### src/rtl/graphic_frame_sequencer.sv
// graphic_frame_sequencer: frame-rate scheduler and AXI-Stream supervisor for graphic_generator.
// Optional stall watchdog is built in when GFX_SEQ_WATCHDOG_EN is defined.
module graphic_frame_sequencer #(
  parameter int PERIOD_W   = 24,
  parameter int DIM_W      = 12,
  parameter int WDT_CYCLES = 4096
) (
  input  logic                hclk,
  input  logic                hresetn,
  input  logic                ce,
  input  logic                enable,
  input  logic [PERIOD_W-1:0] frame_period,
  input  logic [DIM_W-1:0]    h_active,
  input  logic [DIM_W-1:0]    v_active,
  output logic                gen_start,
  input  logic [15:0]         s_tdata,
  input  logic                s_tvalid,
  input  logic                s_tuser,
  input  logic                s_tlast,
  output logic                s_tready,
  output logic [15:0]         m_tdata,
  output logic                m_tvalid,
  output logic                m_tuser,
  output logic                m_tlast,
  input  logic                m_tready,
  output logic                frame_done,
  output logic [15:0]         frame_count,
  output logic [15:0]         drop_count,
  output logic                err_geom,
  output logic                err_timeout
);

  typedef enum logic [2:0] {
    S_IDLE   = 3'd0,
    S_WAIT   = 3'd1,
    S_START  = 3'd2,
    S_STREAM = 3'd3,
    S_DONE   = 3'd4
  } state_e;

  state_e              state_q, state_d;
  logic [PERIOD_W-1:0] per_q, per_d;
  logic [DIM_W-1:0]    px_q, px_d, ln_q, ln_d;
  logic                first_q, first_d;
  logic                en_q, en_d;
  logic [15:0]         fcnt_q, fcnt_d, drop_q, drop_d;
  logic                err_geom_q, err_geom_d;

  logic [PERIOD_W-1:0] period_m1_s;
  logic [DIM_W-1:0]    h_m1_s, v_m1_s, px_eff_s, ln_eff_s;
  logic                expiry_s, beat_s, rise_s, resync_s, frame_end_s, geom_bad_s, timeout_s;
  logic                busy_s;

  assign period_m1_s = (frame_period == {PERIOD_W{1'b0}}) ? {PERIOD_W{1'b0}}
                                                          : frame_period - PERIOD_W'(1);
  assign h_m1_s      = h_active - DIM_W'(1);
  assign v_m1_s      = v_active - DIM_W'(1);
  assign expiry_s    = ce & enable & (state_q != S_IDLE) & (per_q == {PERIOD_W{1'b0}});
  assign busy_s      = (state_q == S_START) | (state_q == S_STREAM) | (state_q == S_DONE);
  assign beat_s      = ce & (state_q == S_STREAM) & s_tvalid & m_tready;
  assign rise_s      = ce & enable & ~en_q;

  // A stray SOF after the first beat re-anchors the position at pixel 0 of line 0.
  assign resync_s    = ~first_q & s_tuser;
  assign px_eff_s    = resync_s ? {DIM_W{1'b0}} : px_q;
  assign ln_eff_s    = resync_s ? {DIM_W{1'b0}} : ln_q;
  assign frame_end_s = beat_s & s_tlast & (ln_eff_s == v_m1_s);
  assign geom_bad_s  = (first_q & ~s_tuser) | resync_s |
                       (s_tlast ? (px_eff_s != h_m1_s) : (px_eff_s == h_m1_s));

  // Stream gating: transparent only while a frame is being passed through.
  always_comb begin
    m_tdata  = s_tdata;
    m_tvalid = 1'b0;
    m_tuser  = 1'b0;
    m_tlast  = 1'b0;
    s_tready = 1'b0;
    if (state_q == S_STREAM) begin
      m_tvalid = s_tvalid;
      m_tuser  = s_tuser;
      m_tlast  = s_tlast;
      s_tready = m_tready;
    end else begin
      m_tvalid = 1'b0;
      s_tready = 1'b0;
    end
  end

  // Next-state, period counter, line/pixel tracking and status counters.
  always_comb begin
    state_d = state_q;
    per_d   = per_q;
    px_d    = px_q;
    ln_d    = ln_q;
    first_d = first_q;
    en_d    = en_q;
    fcnt_d  = fcnt_q;
    drop_d  = drop_q;
    if (ce) begin
      en_d = enable;
      if ((state_q == S_IDLE) && enable) begin
        per_d = period_m1_s;
      end else if (expiry_s) begin
        per_d = period_m1_s;
      end else if (enable && (state_q != S_IDLE)) begin
        per_d = per_q - PERIOD_W'(1);
      end else begin
        per_d = per_q;
      end
      if (expiry_s && busy_s && (drop_q != 16'hFFFF)) begin
        drop_d = drop_q + 16'd1;
      end else begin
        drop_d = drop_q;
      end
      case (state_q)
        S_IDLE: begin
          if (enable) state_d = S_WAIT;
          else        state_d = S_IDLE;
        end
        S_WAIT: begin
          if (!enable)       state_d = S_IDLE;
          else if (expiry_s) state_d = S_START;
          else               state_d = S_WAIT;
        end
        S_START: begin
          px_d    = {DIM_W{1'b0}};
          ln_d    = {DIM_W{1'b0}};
          first_d = 1'b1;
          state_d = S_STREAM;
        end
        S_STREAM: begin
          if (beat_s) begin
            first_d = 1'b0;
            if (s_tlast) begin
              px_d = {DIM_W{1'b0}};
              ln_d = ln_eff_s + DIM_W'(1);
            end else begin
              px_d = px_eff_s + DIM_W'(1);
              ln_d = ln_eff_s;
            end
          end else begin
            first_d = first_q;
          end
          if (timeout_s)        state_d = enable ? S_WAIT : S_IDLE;
          else if (frame_end_s) state_d = S_DONE;
          else                  state_d = S_STREAM;
        end
        S_DONE: begin
          fcnt_d  = fcnt_q + 16'd1;
          state_d = enable ? S_WAIT : S_IDLE;
        end
        default: state_d = S_IDLE;
      endcase
    end else begin
      state_d = state_q;
    end
    if (beat_s && geom_bad_s) begin
      err_geom_d = 1'b1;
    end else if (rise_s) begin
      err_geom_d = 1'b0;
    end else begin
      err_geom_d = err_geom_q;
    end
  end

  // State and status registers.
  always_ff @(posedge hclk or negedge hresetn) begin
    if (!hresetn) begin
      state_q    <= S_IDLE;
      per_q      <= {PERIOD_W{1'b0}};
      px_q       <= {DIM_W{1'b0}};
      ln_q       <= {DIM_W{1'b0}};
      first_q    <= 1'b0;
      en_q       <= 1'b0;
      fcnt_q     <= 16'd0;
      drop_q     <= 16'd0;
      err_geom_q <= 1'b0;
    end else begin
      state_q    <= state_d;
      per_q      <= per_d;
      px_q       <= px_d;
      ln_q       <= ln_d;
      first_q    <= first_d;
      en_q       <= en_d;
      fcnt_q     <= fcnt_d;
      drop_q     <= drop_d;
      err_geom_q <= err_geom_d;
    end
  end

`ifdef GFX_SEQ_WATCHDOG_EN
  localparam int WDT_W = $clog2(WDT_CYCLES + 1);
  logic [WDT_W-1:0] wdt_q, wdt_d;
  logic             err_to_q, err_to_d;

  assign timeout_s = ce & (state_q == S_STREAM) & ~beat_s & (wdt_q == WDT_W'(WDT_CYCLES - 1));

  // Stall counter over beat-less STREAM cycles and the sticky timeout flag.
  always_comb begin
    wdt_d = wdt_q;
    if (!ce) begin
      wdt_d = wdt_q;
    end else if ((state_q == S_START) || beat_s) begin
      wdt_d = {WDT_W{1'b0}};
    end else if (state_q == S_STREAM) begin
      wdt_d = wdt_q + WDT_W'(1);
    end else begin
      wdt_d = wdt_q;
    end
    if (timeout_s)   err_to_d = 1'b1;
    else if (rise_s) err_to_d = 1'b0;
    else             err_to_d = err_to_q;
  end

  // Watchdog registers.
  always_ff @(posedge hclk or negedge hresetn) begin
    if (!hresetn) begin
      wdt_q    <= {WDT_W{1'b0}};
      err_to_q <= 1'b0;
    end else begin
      wdt_q    <= wdt_d;
      err_to_q <= err_to_d;
    end
  end

  assign err_timeout = err_to_q;
`else
  assign timeout_s   = 1'b0;
  assign err_timeout = 1'b0;
`endif

  assign gen_start   = (state_q == S_START);
  assign frame_done  = (state_q == S_DONE);
  assign frame_count = fcnt_q;
  assign drop_count  = drop_q;
  assign err_geom    = err_geom_q;

endmodule

### config.mk
export PLATFORM = asap7
export DESIGN_NAME = graphic_frame_sequencer
export DESIGN_NICKNAME = d
export VERILOG_FILES = /design/src/rtl/graphic_frame_sequencer.sv
export SDC_FILE = /design/constraint.sdc
export NUM_CORES = 1
export LEC_CHECK = 0
export ABC_AREA = 1
export BUFFER_PORTS_ARGS = -buffer_cell BUFx2_ASAP7_75t_R
export CORE_UTILIZATION = 25
export CORNER = BC
export DETAILED_ROUTE_END_ITERATION = 12
export GPL_ROUTABILITY_DRIVEN = 0
export SYNTH_ARGS = -nofsm -noshare
export SYNTH_HDL_FRONTEND = slang
export SYNTH_SLANG_ARGS = --single-unit
### constraint.sdc
# times in ps, capacitances in fF
create_clock -name hclk -period 700 [get_ports hclk]
set_input_delay 70 -clock hclk [delete_from_list [all_inputs] [get_ports hclk]]
set_output_delay 70 -clock hclk [all_outputs]
set_load 2 [all_outputs]
# Word level (Yosys, flattened, before mapping)

Cells that the tools add are included.

$add $sub $neg: 8
Equality and inequality tests: 9
Mux-type cells: 26
Bitwise gates (word level): 18
Reduce and logical (&&, ||, !) cells: 17

Operators by type and width:

| operator              | number |
|---|---|
| $mux 24               | 4 |
| $mux 12               | 6 |
| $logic_not 24->1      | 2 |
| $pmux 12 s2           | 2 |
| $sub 24x1->24 const B | 2 |
| $add 16x1->16 const B | 2 |
| $add 12x1->12 const B | 2 |
| $eq 12x12->1          | 2 |
| $sub 12x1->12 const B | 2 |
| $ne 16x16->1 const B  | 1 |
| $ne 12x12->1          | 1 |
| $pmux 3 s4            | 1 |
| $and 1x1->1           | 11 |
| $mux 1                | 9 |
| $eq 3x2->1 const B    | 2 |
| $reduce_and 2->1      | 3 |
| $reduce_bool 3->1     | 2 |
| $logic_and 1x1->1     | 5 |
| $mux 2                | 2 |
| $or 1x1->1            | 4 |
| $reduce_bool 2->1     | 2 |
| $eq 3x1->1 const B    | 1 |
| $eq 3x3->1 const B    | 1 |
| $logic_not 3->1       | 1 |
| 6 further kinds       | 8 |

Bits in registers: 86
Input port bits: 72
Output and inout bits: 56
Word-level logic and storage cells: 87

# Longest topological paths before layout

Gate-level depths: netlist of the first run.

Depth after elaboration: 8
Depth in mapped cells: 13
Mapped depth without buffers: 13

# Least setup slack after synthesis of the first run

No wires, ideal clock.

Kind: input port to flip-flop
Start point: input ce
End point: register fcnt_q[9] (netlist: frame_count[9])
Library setup time: 14.7 ps
Arrival: 250.1 ps
Data required time: 685.3 ps
Slack: 435.3 ps
Stages on the path: 11
Buffers on the path: 1
Path through: BUFx3 -> INVx1 -> NOR2x2 -> AND3x1 -> NAND2x1 -> NOR2x1 -> NAND2x1 -> NOR2x1 -> NAND2x1 -> NOR2x1 -> XOR2x2

Longest elaborated chain between the ends: 1

RTL lines:

| element                           | RTL line | source |
|---|---|---|
| start, declared                   | 10       | `input logic ce,` |
| $reduce_and 2->1 (no source line) | -        |  |
| end signal, assigned              | 185      | `fcnt_q <= fcnt_d;` |
| end, declared                     | 46       | `logic [15:0] fcnt_q, fcnt_d, drop_q, drop_d;` |

No other way between the ends.
A chain may end at the register's enable or synchronous reset.

# Worst setup path after layout of the first run

Start point: register state_q[1]
End point: register drop_q[0] (netlist: drop_count[0])

Longest elaborated chain between the ends: 6
Elaborated cells between the ends (all ways): 11
Those cells by class: eq/ne (3); bitwise (4); reduce/logical (4)

RTL lines:

| element                                                       | RTL line | source |
|---|---|---|
| start, declared                                               | 41       | `state_e state_q, state_d;` |
| start signal, assigned                                        | 179      | `state_q <= state_d;` |
| $eq 3x2->1 / $reduce_bool 3->1 (equally long branches)        | 59, 58   |  |
| $or 1x1->1 / $and 1x1->1 (equally long branches) (2 in a row) | 59, 58   |  |
| $logic_and 1x1->1 * (2 in a row)                              | 110      | `if (expiry_s && busy_s && (drop_q != 16'hFFFF)) begin` |
| $reduce_and 2->1 (no source line) *                           | -        |  |
| end signal, assigned                                          | 186      | `drop_q <= drop_d;` |
| end, declared                                                 | 46       |  |

Mark *: on every way between the ends. The rest lies on a longest branch, timed or not.

==> metrics.cfg, run 1 <==
[critical_path]
reg2reg_depth = 8
worstSetupPathType = flip-flop to flip-flop
r2r-start = state_q[1]$_DFFE_PN0P_
rrSetupSlack_ps = 340
crit-reg2reg-capture = drop_count[0]$_DFFE_PN0P_
required_ps = 737
start_kind = flip-flop
cp.arrival_ps = 397
critical_path.endpoint_type = flip-flop
path_max_fanout = 15

[drt]
vias_per_cell = 6.31
vias = 7523
drc = 0
ant_nets = 0
drtIter0Drc = 96
first_pass_iters = 4
routedWlPerCell_um = 1.79
routed_wl_um = 2140

[grt]
grt-ovfl-total = 0
grt_usage_pct = 4.97
grt_pass1_vias = 7056
grt_pass1_wl_um = 3430
grt_max_degree = 52

[clocking]
insertion_delay_ps = 50
cts_tree = done
cts_resized = 0
cts_root_buf = BUFx4
cts_buffers = 9
cts_max_level = 3
clk_pin_slew_worst_paths_ps = 20
cts.sinks = 86
cts_setup_buffers = 0
cts_hold_buf = 0
clockBufferDepth = 2

[yosys]
synth.largest_area_cell = DFFASRHQNx1
yosysMostFrequentCell = INVx1
yosys_warnings = 1
synth_top_area_share_pct = 29.3
ys.flop_type = DFFASRHQNx1
ys_ff_latch = 86
synthArstFlopShare_pct = 100
synthDistinctLibCells = 41
syn_area_um2 = 111
ys_top_cells_by_area = DFFASRHQNx1 (29%), XOR2x2 (9.8%), NAND2x1 (9.0%)
ys_seq_area_share_pct = 29.3
netlist_instances = 883
synth_area_per_cell_um2 = 0.126
synth_commonest_cells = INVx1 (118), NAND2x1 (114), NOR2x1 (103)

[final_layout]
num-nets-final = 1107
syn_to_final_growth_pct = 12.5
fin_util_pct = 28.6
multiInputGateArea_um2 = 69.5
fill_cells = 2017
antenna_cells = 0
seqCellArea_um2 = 32.6
drive_above_1_share_pct = 29.2

[placed_design]
post-dp-hpwl_um = 1690
portBuffers = 94
preCtsSetupSlack_ps = 307

[power_and_ir_drop]
max-vdd-ir-drop_mv = 1.21
powerDensity_nw_per_um2 = 5030
leakage_nw = 70.2

[timing]
relSlewSlack_pct = 54.5
max_freq_ghz = 2.78
drv_slew = 0
finalWorstSetupSlack_ps = 340
post-route-period-util_pct = 51.4
tightest_slew_ps = 146
rsz0062_at_grt = no
min_period_ps = 360
finalHoldViolCount = 0
setup_tns_ps = 0
finalSetupViolations = 0
clock_skew_ps = 3.52
hold_ws_ps = 35.5

[die]
fp.dieH_um = 23.1
rows = 77
start_util_pct = 25.4
dieArea_um2 = 534
coreArea_um2 = 438
die_w_um = 23.1
io_pins = 128

[job]
maxCapViolCount = 0

[hold_path]
min_to = en_q$_DFFE_PN0P_
worstHoldStart = ce
hold_depth = 2
min_path_type = input port to flip-flop

[outcome]
outcome = completed

[kinds of logic (layout without fill, tap and decap cells)]
family	Yosys count	count (layout)	synth area share (%)
simple gates	354	354	31.1
flops	86	86	29.3
buf+inv	170	241	8.28
xor+xnor	96	96	13.8
compound gates	175	175	17.4
other cells	2	87	0.0785
[registers in the layout (all words and copies together) (netlist names)]
register and cells:
first_q 1, frame_count 16, en_q 1, per_q 24, drop_count 16, px_q 12, ln_q 12, err_geom 1
state_q 3
[worst max-delay path by stage]
stage                            from                          to  slack [ps]  cells past startpoint
6_report       state_q[1]$_DFFE_PN0P_   drop_count[0]$_DFFE_PN0P_         340                      8
5_1_grt        state_q[1]$_DFFE_PN0P_   drop_count[0]$_DFFE_PN0P_         324                      8
4_1_cts        state_q[1]$_DFFE_PN0P_   drop_count[0]$_DFFE_PN0P_         340                      8
3_5_place_dp                       ce   drop_count[0]$_DFFE_PN0P_         307                      8
3_3_place_gp                       ce   drop_count[0]$_DFFE_PN0P_         310                      8
2_1_floorplan                      ce  frame_count[9]$_DFFE_PN0P_         435                     11
[power by group]
| part | internal [W] | leakage (nW) | switching [W] |
|---|---|---|---|
| combinational | 0.000124 | 59.0 | 0.000142 |
| clock | 0.0000717 | 1.71 | 0.0000664 |
| sequential | 0.000184 | 9.50 | 0.0000422 |
[critical path: stages, from the launching register on]
cell         delay (ps)
DFFASRHQNx1          51
AND2x2               25
NAND2x1              14
NOR2x2               26
INVx1                16
AND2x2               21
OR3x1                64
AOI21x1              82
XOR2x2               40
[stage by stage]
stage          area [µm²]  std cells  total power (W)
2_1_floorplan         115        968         0.000464
3_5_place_dp          123       1178         0.000499
3_3_place_gp          123       1177         0.000496
6_report              125       1193         0.000631
4_1_cts               125       1193         0.000637
5_1_grt               125       1193         0.000656
[per-layer routing]
metal | global-route usage, % | up-vias | wire [µm] | part of all wire, %
M1 | - | 3011 | - | -
M2 | 11.4 | 4150 | 885 | 41
M3 | 9.55 | 271 | 1010 | 47
M4 | 1.53 | 85 | 152 | 7.1
M5 | 1.87 | 6 | 87 | 4.1
M6 | 0.0349 | 0 | 0 | 0
M7 | 0 | - | 0 | 0
[layout by cell type (no fill, tap or decap), types with 14 or more instances in the layout]
| cell type | count |
|---|---|
| XOR2x2 | 68 |
| AND2x2 | 37 |
| OAI21x1 | 50 |
| BUFx2 | 95 |
| NAND2x1 | 114 |
| NOR2x1 | 103 |
| OA21x2 | 26 |
| NOR3x1 | 14 |
| AO21x1 | 34 |
| NAND3x1 | 17 |
| AOI21x1 | 43 |
| AND3x1 | 28 |
| TIEHIx1 | 86 |
| DFFASRHQNx1 | 86 |
| XNOR2x2 | 28 |
| INVx1 | 118 |
[area by class of cell]
type | count | share of cell area [%]
inverter | 130 | 4.69
tie | 87 | 3.04
clock buffer | 14 | 1.54
sequential | 86 | 26.0
tap | 154 | 3.58
timing repair buffer | 96 | 5.65
clock inverter | 1 | 0.0698
multi-input combinational | 625 | 55.4
No activity file was read; power rests on OpenSTA's default activity.
==> inputs of run 2 (changes only) <==
==> constraint.sdc (replaced) <==
# times in ps, capacitances in fF
create_clock -name hclk -period 330 [get_ports hclk]
set_input_delay 33 -clock hclk [delete_from_list [all_inputs] [get_ports hclk]]
set_output_delay 33 -clock hclk [all_outputs]
set_load 2 [all_outputs]
==> run 2 against run 1 <==
Net effect:
- via count shrank 0.21%
- critical path type unchanged
- final area is 0.79% higher
- global-route usage grew 0.098 points
- flip-flop and latch count unchanged
- register-to-register slack lost 290 ps
- routed wire length increased by 0.75%
- largest power group unchanged
- maximum frequency rose by 29%
- count of clock-buffer cells in the layout decreased by 3
- sequential share of layout area shrank 0.20 points
- worst setup slack worse by 290 ps
- clock skew grew 1.0 ps
==> metrics.cfg, run 2 (synthesized netlist as in run 1, its figures left out) <==
[power_and_ir_drop]
powerDensity_nw_per_um2 = 10400
power_w = 0.00131
max-vdd-ir-drop_mv = 2.52
leakage_nw = 71.1

[drt]
first_pass_iters = 3
routedWlPerCell_um = 1.78
drc = 0
ant_nets = 0
routed_wl_um = 2150
drtIter0Drc = 115
vias = 7507
vias_per_cell = 6.21

[timing]
max_freq_ghz = 3.60
clock_skew_ps = 4.53
finalSetupViolations = 0
drv_slew = 0
tightest_slew_ps = 158
rsz0062_at_grt = no
min_period_ps = 278
relSlewSlack_pct = 50.7
setup_tns_ps = 0
finalHoldViolCount = 0
post-route-period-util_pct = 84.2

[clocking]
insertion_delay_ps = 53
cts_tree = done
clockBufferDepth = 2
cts.sinks = 86
cts_resized = 0
cts_max_level = 3
cts_buffers = 9
cts_root_buf = BUFx4
clk_pin_slew_worst_paths_ps = 22
cts_setup_buffers = 0

[grt]
grt_pass1_vias = 7159
grt_max_degree = 42
grt_usage_pct = 5.07
grt-ovfl-total = 0
grt_pass1_wl_um = 3480

[critical_path]
critPathLaunch = first_q$_DFFE_PN0P_
rrSetupSlack_ps = 52
worstSetupPathType = flip-flop to flip-flop
worstSetupEndpoint = ln_q[11]$_DFFE_PN0P_
cp.arrival_ps = 320
r2r-start = first_q$_DFFE_PN0P_
start_kind = flip-flop
critical_path.endpoint_type = flip-flop
reg2reg_depth = 9
crit-reg2reg-capture = ln_q[11]$_DFFE_PN0P_
required_ps = 372
path_max_fanout = 14

[final_layout]
largest_register_ffs = 24
fill_cells = 2012
num-nets-final = 1122
largest-register = per_q
multiInputGateArea_um2 = 69.5
syn_to_final_growth_pct = 13.4
fin_util_pct = 28.9
seqCellArea_um2 = 32.6
antenna_cells = 0
final_cell_mix = INVx1 (118), NAND2x1 (114), NOR2x1 (103), BUFx2 (99)
final_common_cell = INVx1
drive_above_1_share_pct = 30.2

[placed_design]
post-dp-hpwl_um = 1720
portBuffers = 94

[outcome]
outcome = completed

[die]
die_w_um = 23.1
coreArea_um2 = 438
dieArea_um2 = 534
start_util_pct = 25.4
fp.dieH_um = 23.1
rows = 77
io_pins = 128

[job]
maxCapViolCount = 0

[hold_path]
min_path_type = input port to flip-flop

-- run 2: cell count changes in the layout (fill, tap and decap cells not counted) --
cell	previous run	this run
BUFx12	4	0
INVx5	0	4
BUFx2	95	99
BUFx3	1	11
BUFx8	0	2
-- run 2: critical path, cell delays in order (launching register included) --
cell and delay [ps]:
DFFASRHQNx1 56, AND2x2 38, BUFx3 34, NOR2x1 25
AND3x1 26, NAND2x1 15, NOR2x1 22, NAND3x1 16
AND2x2 20, OAI21x1 8
-- run 2: where the power goes --
| part | total, W | leakage, nW | internal (W) | switching [W] |
|---|---|---|---|---|
| clock network | 0.000263 | 1.38 | 0.000104 | 0.000159 |
| logic | 0.000571 | 60.2 | 0.000268 | 0.000303 |
| registers | 0.000479 | 9.50 | 0.000391 | 0.0000880 |
| total | 0.00131 | 71.1 | 0.000763 | 0.000550 |
-- run 2: through the flow --
stage	setup WS, ps	instances	hold slack, ps	instance area (µm²)
after floorplan	82.0	968	16.1	115
final	52.0	1209	6.13	126
after CTS	53.6	1207	0.0385	126
after detailed placement	55.0	1188	38.1	124
after global routing	43.6	1209	1.25	126
after global placement	58.5	1188	37.9	124
-- run 2: per-layer routing --
metal | vias to the layer above | wire [µm] | global-route usage [%]
M7 | - | 0 | 0
M5 | 6 | 65 | 1.61
M4 | 84 | 137 | 1.48
M6 | 0 | 0 | 0.0349
M3 | 275 | 1020 | 9.89
M2 | 4100 | 925 | 11.8
M1 | 3042 | - | -
-- run 2: cell type report --
class | instances | share of cell area [%]
clock buffer | 11 | 1.00
sequential | 86 | 25.8
tap | 154 | 3.55
clock inverter | 5 | 0.392
tie | 87 | 3.01
multi-input combinational | 625 | 55.0
inverter | 130 | 4.65
timing repair buffer | 111 | 6.59
-- run 2: worst min-delay path by stage --
stage	depth (start not counted)	to	start	slack (ps)
floorplan	0	drop_count[0]$_DFFE_PN0P_	hresetn	16
global placement	1	en_q$_DFFE_PN0P_	en_q$_DFFE_PN0P_	38
global route	5	per_q[14]$_DFFE_PN0P_	frame_period[14]	1
detailed placement	1	en_q$_DFFE_PN0P_	en_q$_DFFE_PN0P_	38
finish	5	per_q[14]$_DFFE_PN0P_	frame_period[14]	6
CTS	5	per_q[18]$_DFFE_PN0P_	frame_period[18]	0.04
-- run 2: repair_timing --
item	in CTS	in global routing
endpoints found under the hold margin	4	3
setup endpoints to repair	0	0
hold buffers	3	2
==> inputs of run 3 (changes only) <==
==> constraint.sdc (replaced) <==
# times in ps, capacitances in fF
create_clock -name hclk -period 239 [get_ports hclk]
set_input_delay 23.9 -clock hclk [delete_from_list [all_inputs] [get_ports hclk]]
set_output_delay 23.9 -clock hclk [all_outputs]
set_load 2 [all_outputs]
==> run 3 against run 2 <==
Net effect:
- non-clock buffer count is 85 higher
- flip-flop and latch count stayed put
- hold slack worse by 1.2 ps
- via count is 4.6% higher
- count of clock-buffer cells in the layout is 2 higher
- clock skew is 0.65 ps lower
- sequential share of layout area is 1.7 points lower
- die area stayed put
- final cell count is 7.0% higher
- combinational power is 68% higher
- largest cell class unchanged
==> metrics.cfg, run 3 (synthesized netlist as in run 1, its figures left out) <==
[power_and_ir_drop]
power_frac_comb_pct = 48.5
max-vdd-ir-drop_mv = 4.19
netSwitchingFraction_pct = 39.6
leakage_nw = 81.3
intPower_w = 0.00119
seq_power_share_pct = 31.7
p_clk_share_pct = 19.8
p_sw_w = 0.000781
powerDensity_nw_per_um2 = 14600

[timing]
drv_slew = 0
relSlewSlack_pct = 63.2
finalSetupViolations = 0
clock_skew_ps = 3.89
finalHoldViolCount = 0
rsz0062_at_grt = yes
setup_tns_ps = 0
min_period_ps = 236
max_freq_ghz = 4.23
tightest_slew_ps = 118
post-route-period-util_pct = 98.8

[grt]
grt_pass1_vias = 7405
grt_usage_pct = 5.19
grt_max_degree = 46
grt-ovfl-total = 0
grt_pass1_wl_um = 3590

[critical_path]
critical_path.endpoint_type = flip-flop
cp.arrival_ps = 275
crit_path_cell_trace = NAND2x2 -> NOR2x2 -> AND3x4 -> NAND2x2 -> INVx2 -> AND4x1 -> AOI21x1 -> AOI21x1 -> BUFx6f -> NAND2x1 -> AOI21x1
slowest_stage = DFFASRHQNx1
start_kind = flip-flop
worstSetupPathType = flip-flop to flip-flop
cp_slowest_stage_delay_ps = 51
required_ps = 278
reg2reg_depth = 11
cpMostUsedCell = AOI21x1
path_max_fanout = 12

[placed_design]
post-dp-hpwl_um = 1820
place_inst = 1243
portBuffers = 94

[drt]
routedWlPerCell_um = 1.75
vias = 7850
vias_per_cell = 6.07
route.m4.wl_um = 146
wl_m3_um = 1100
wl_m2_um = 957
drtIter0Drc = 121
routed_wl_um = 2270
first_pass_iters = 4
ant_nets = 0
drc = 0

[die]
io_pins = 128
dieArea_um2 = 534
start_util_pct = 25.4
die_w_um = 23.1
rows = 77
coreArea_um2 = 438
fp.dieH_um = 23.1

[final_layout]
antenna_cells = 0
largest_register_ffs = 24
syn_to_final_growth_pct = 21.4
drive_above_1_share_pct = 36.6
final_cell_mix = INVx1 (117), BUFx2 (110), NAND2x1 (104), NOR2x1 (103)
instances_no_fill = 1294
final_common_cell = INVx1
num-nets-final = 1207
largest-register = per_q
fill_cells = 2160

[clocking]
insertion_delay_ps = 52
cts.sinks = 86
cts_tree = done
cts_max_level = 3
clockBufferDepth = 2
clk_pin_slew_worst_paths_ps = 21
cts_buffers = 9
cts_root_buf = BUFx4

[hold_path]
hold_depth = 4
min_path_type = input port to flip-flop

[job]
maxCapViolCount = 0

[outcome]
outcome = completed

run 3: metrics by stage:
stage                     total power, W  hold WS, ps  worst slack [ps]  utilization (%)  instance area, µm²
after floorplan                  0.00137         7.00             -7.63                -                 116
after global placement           0.00157         25.0              3.54             29.7                 130
after detailed placement         0.00157         24.7            -0.121             29.7                 130
after CTS                        0.00197        0.238             0.967             30.4                 133
after global routing             0.00205        0.980             -6.94             30.9                 135
final                            0.00197         4.96              2.85             30.9                 135
run 3: repair_timing:
| item | in CTS | in global routing |
|---|---|---|
| setup buffers | 2 | 15 |
| pin swaps | 1 | 7 |
| hold buffers | 14 | 2 |
| endpoints found under the setup margin | 15 | 36 |
| gates resized for setup | 0 | 8 |
| cloned | 0 | 2 |
| endpoints found under the hold margin | 93 | 2 |
run 3: cell type report:
cell class | count | area (µm²) | share of cell area [%]
clock buffer | 13 | 1.68 | 1.24
clock inverter | 3 | 0.292 | 0.216
inverter | 130 | 5.89 | 4.35
multi-input combinational | 625 | 70.3 | 52.0
sequential | 86 | 32.6 | 24.1
tap | 154 | 4.49 | 3.32
tie | 87 | 3.81 | 2.81
timing repair buffer | 196 | 16.2 | 12.0
run 3: power by group through the flow:
stage          logic (W)  clock network [W]  registers (W)
5_1_grt          0.00100           0.000416       0.000633
3_3_place_gp    0.000928                  0       0.000640
4_1_cts         0.000943           0.000400       0.000628
6_report        0.000958           0.000390       0.000626
2_1_floorplan   0.000717                  0       0.000656
3_5_place_dp    0.000933                  0       0.000641
run 3: path summary, 6_finish.rpt:
kind | start | endpoint | slack [ps]
min in group asynchronous | hresetn | px_q[8]$_DFFE_PN0P_ | 9
worst max-delay path | per_q[0]$_DFFE_PN0P_ | per_q[8]$_DFFE_PN0P_ | 3
worst min register to register | en_q$_DFFE_PN0P_ | en_q$_DFFE_PN0P_ | 38
worst min-delay path | frame_period[11] | per_q[11]$_DFFE_PN0P_ | 5
worst max register to register | per_q[0]$_DFFE_PN0P_ | per_q[8]$_DFFE_PN0P_ | 3
max in group asynchronous | hresetn | per_q[11]$_DFFE_PN0P_ | 167
run 3: worst max-delay path, delay by kind of cell, from the launching register on:
kind                   cells  cell delay, ps
AOI/OAI and AO/OA          3              42
buffers and inverters      2              33
DFF                        1              51
and+or+nand+nor            6              92
run 3: routing by layer:
metal | GRT usage, % | share of wire [%]
M7 | 0 | 0
M3 | 10.3 | 49
M2 | 11.8 | 42
M5 | 1.39 | 2.5
M6 | 0.0466 | 0.044
M4 | 1.82 | 6.4
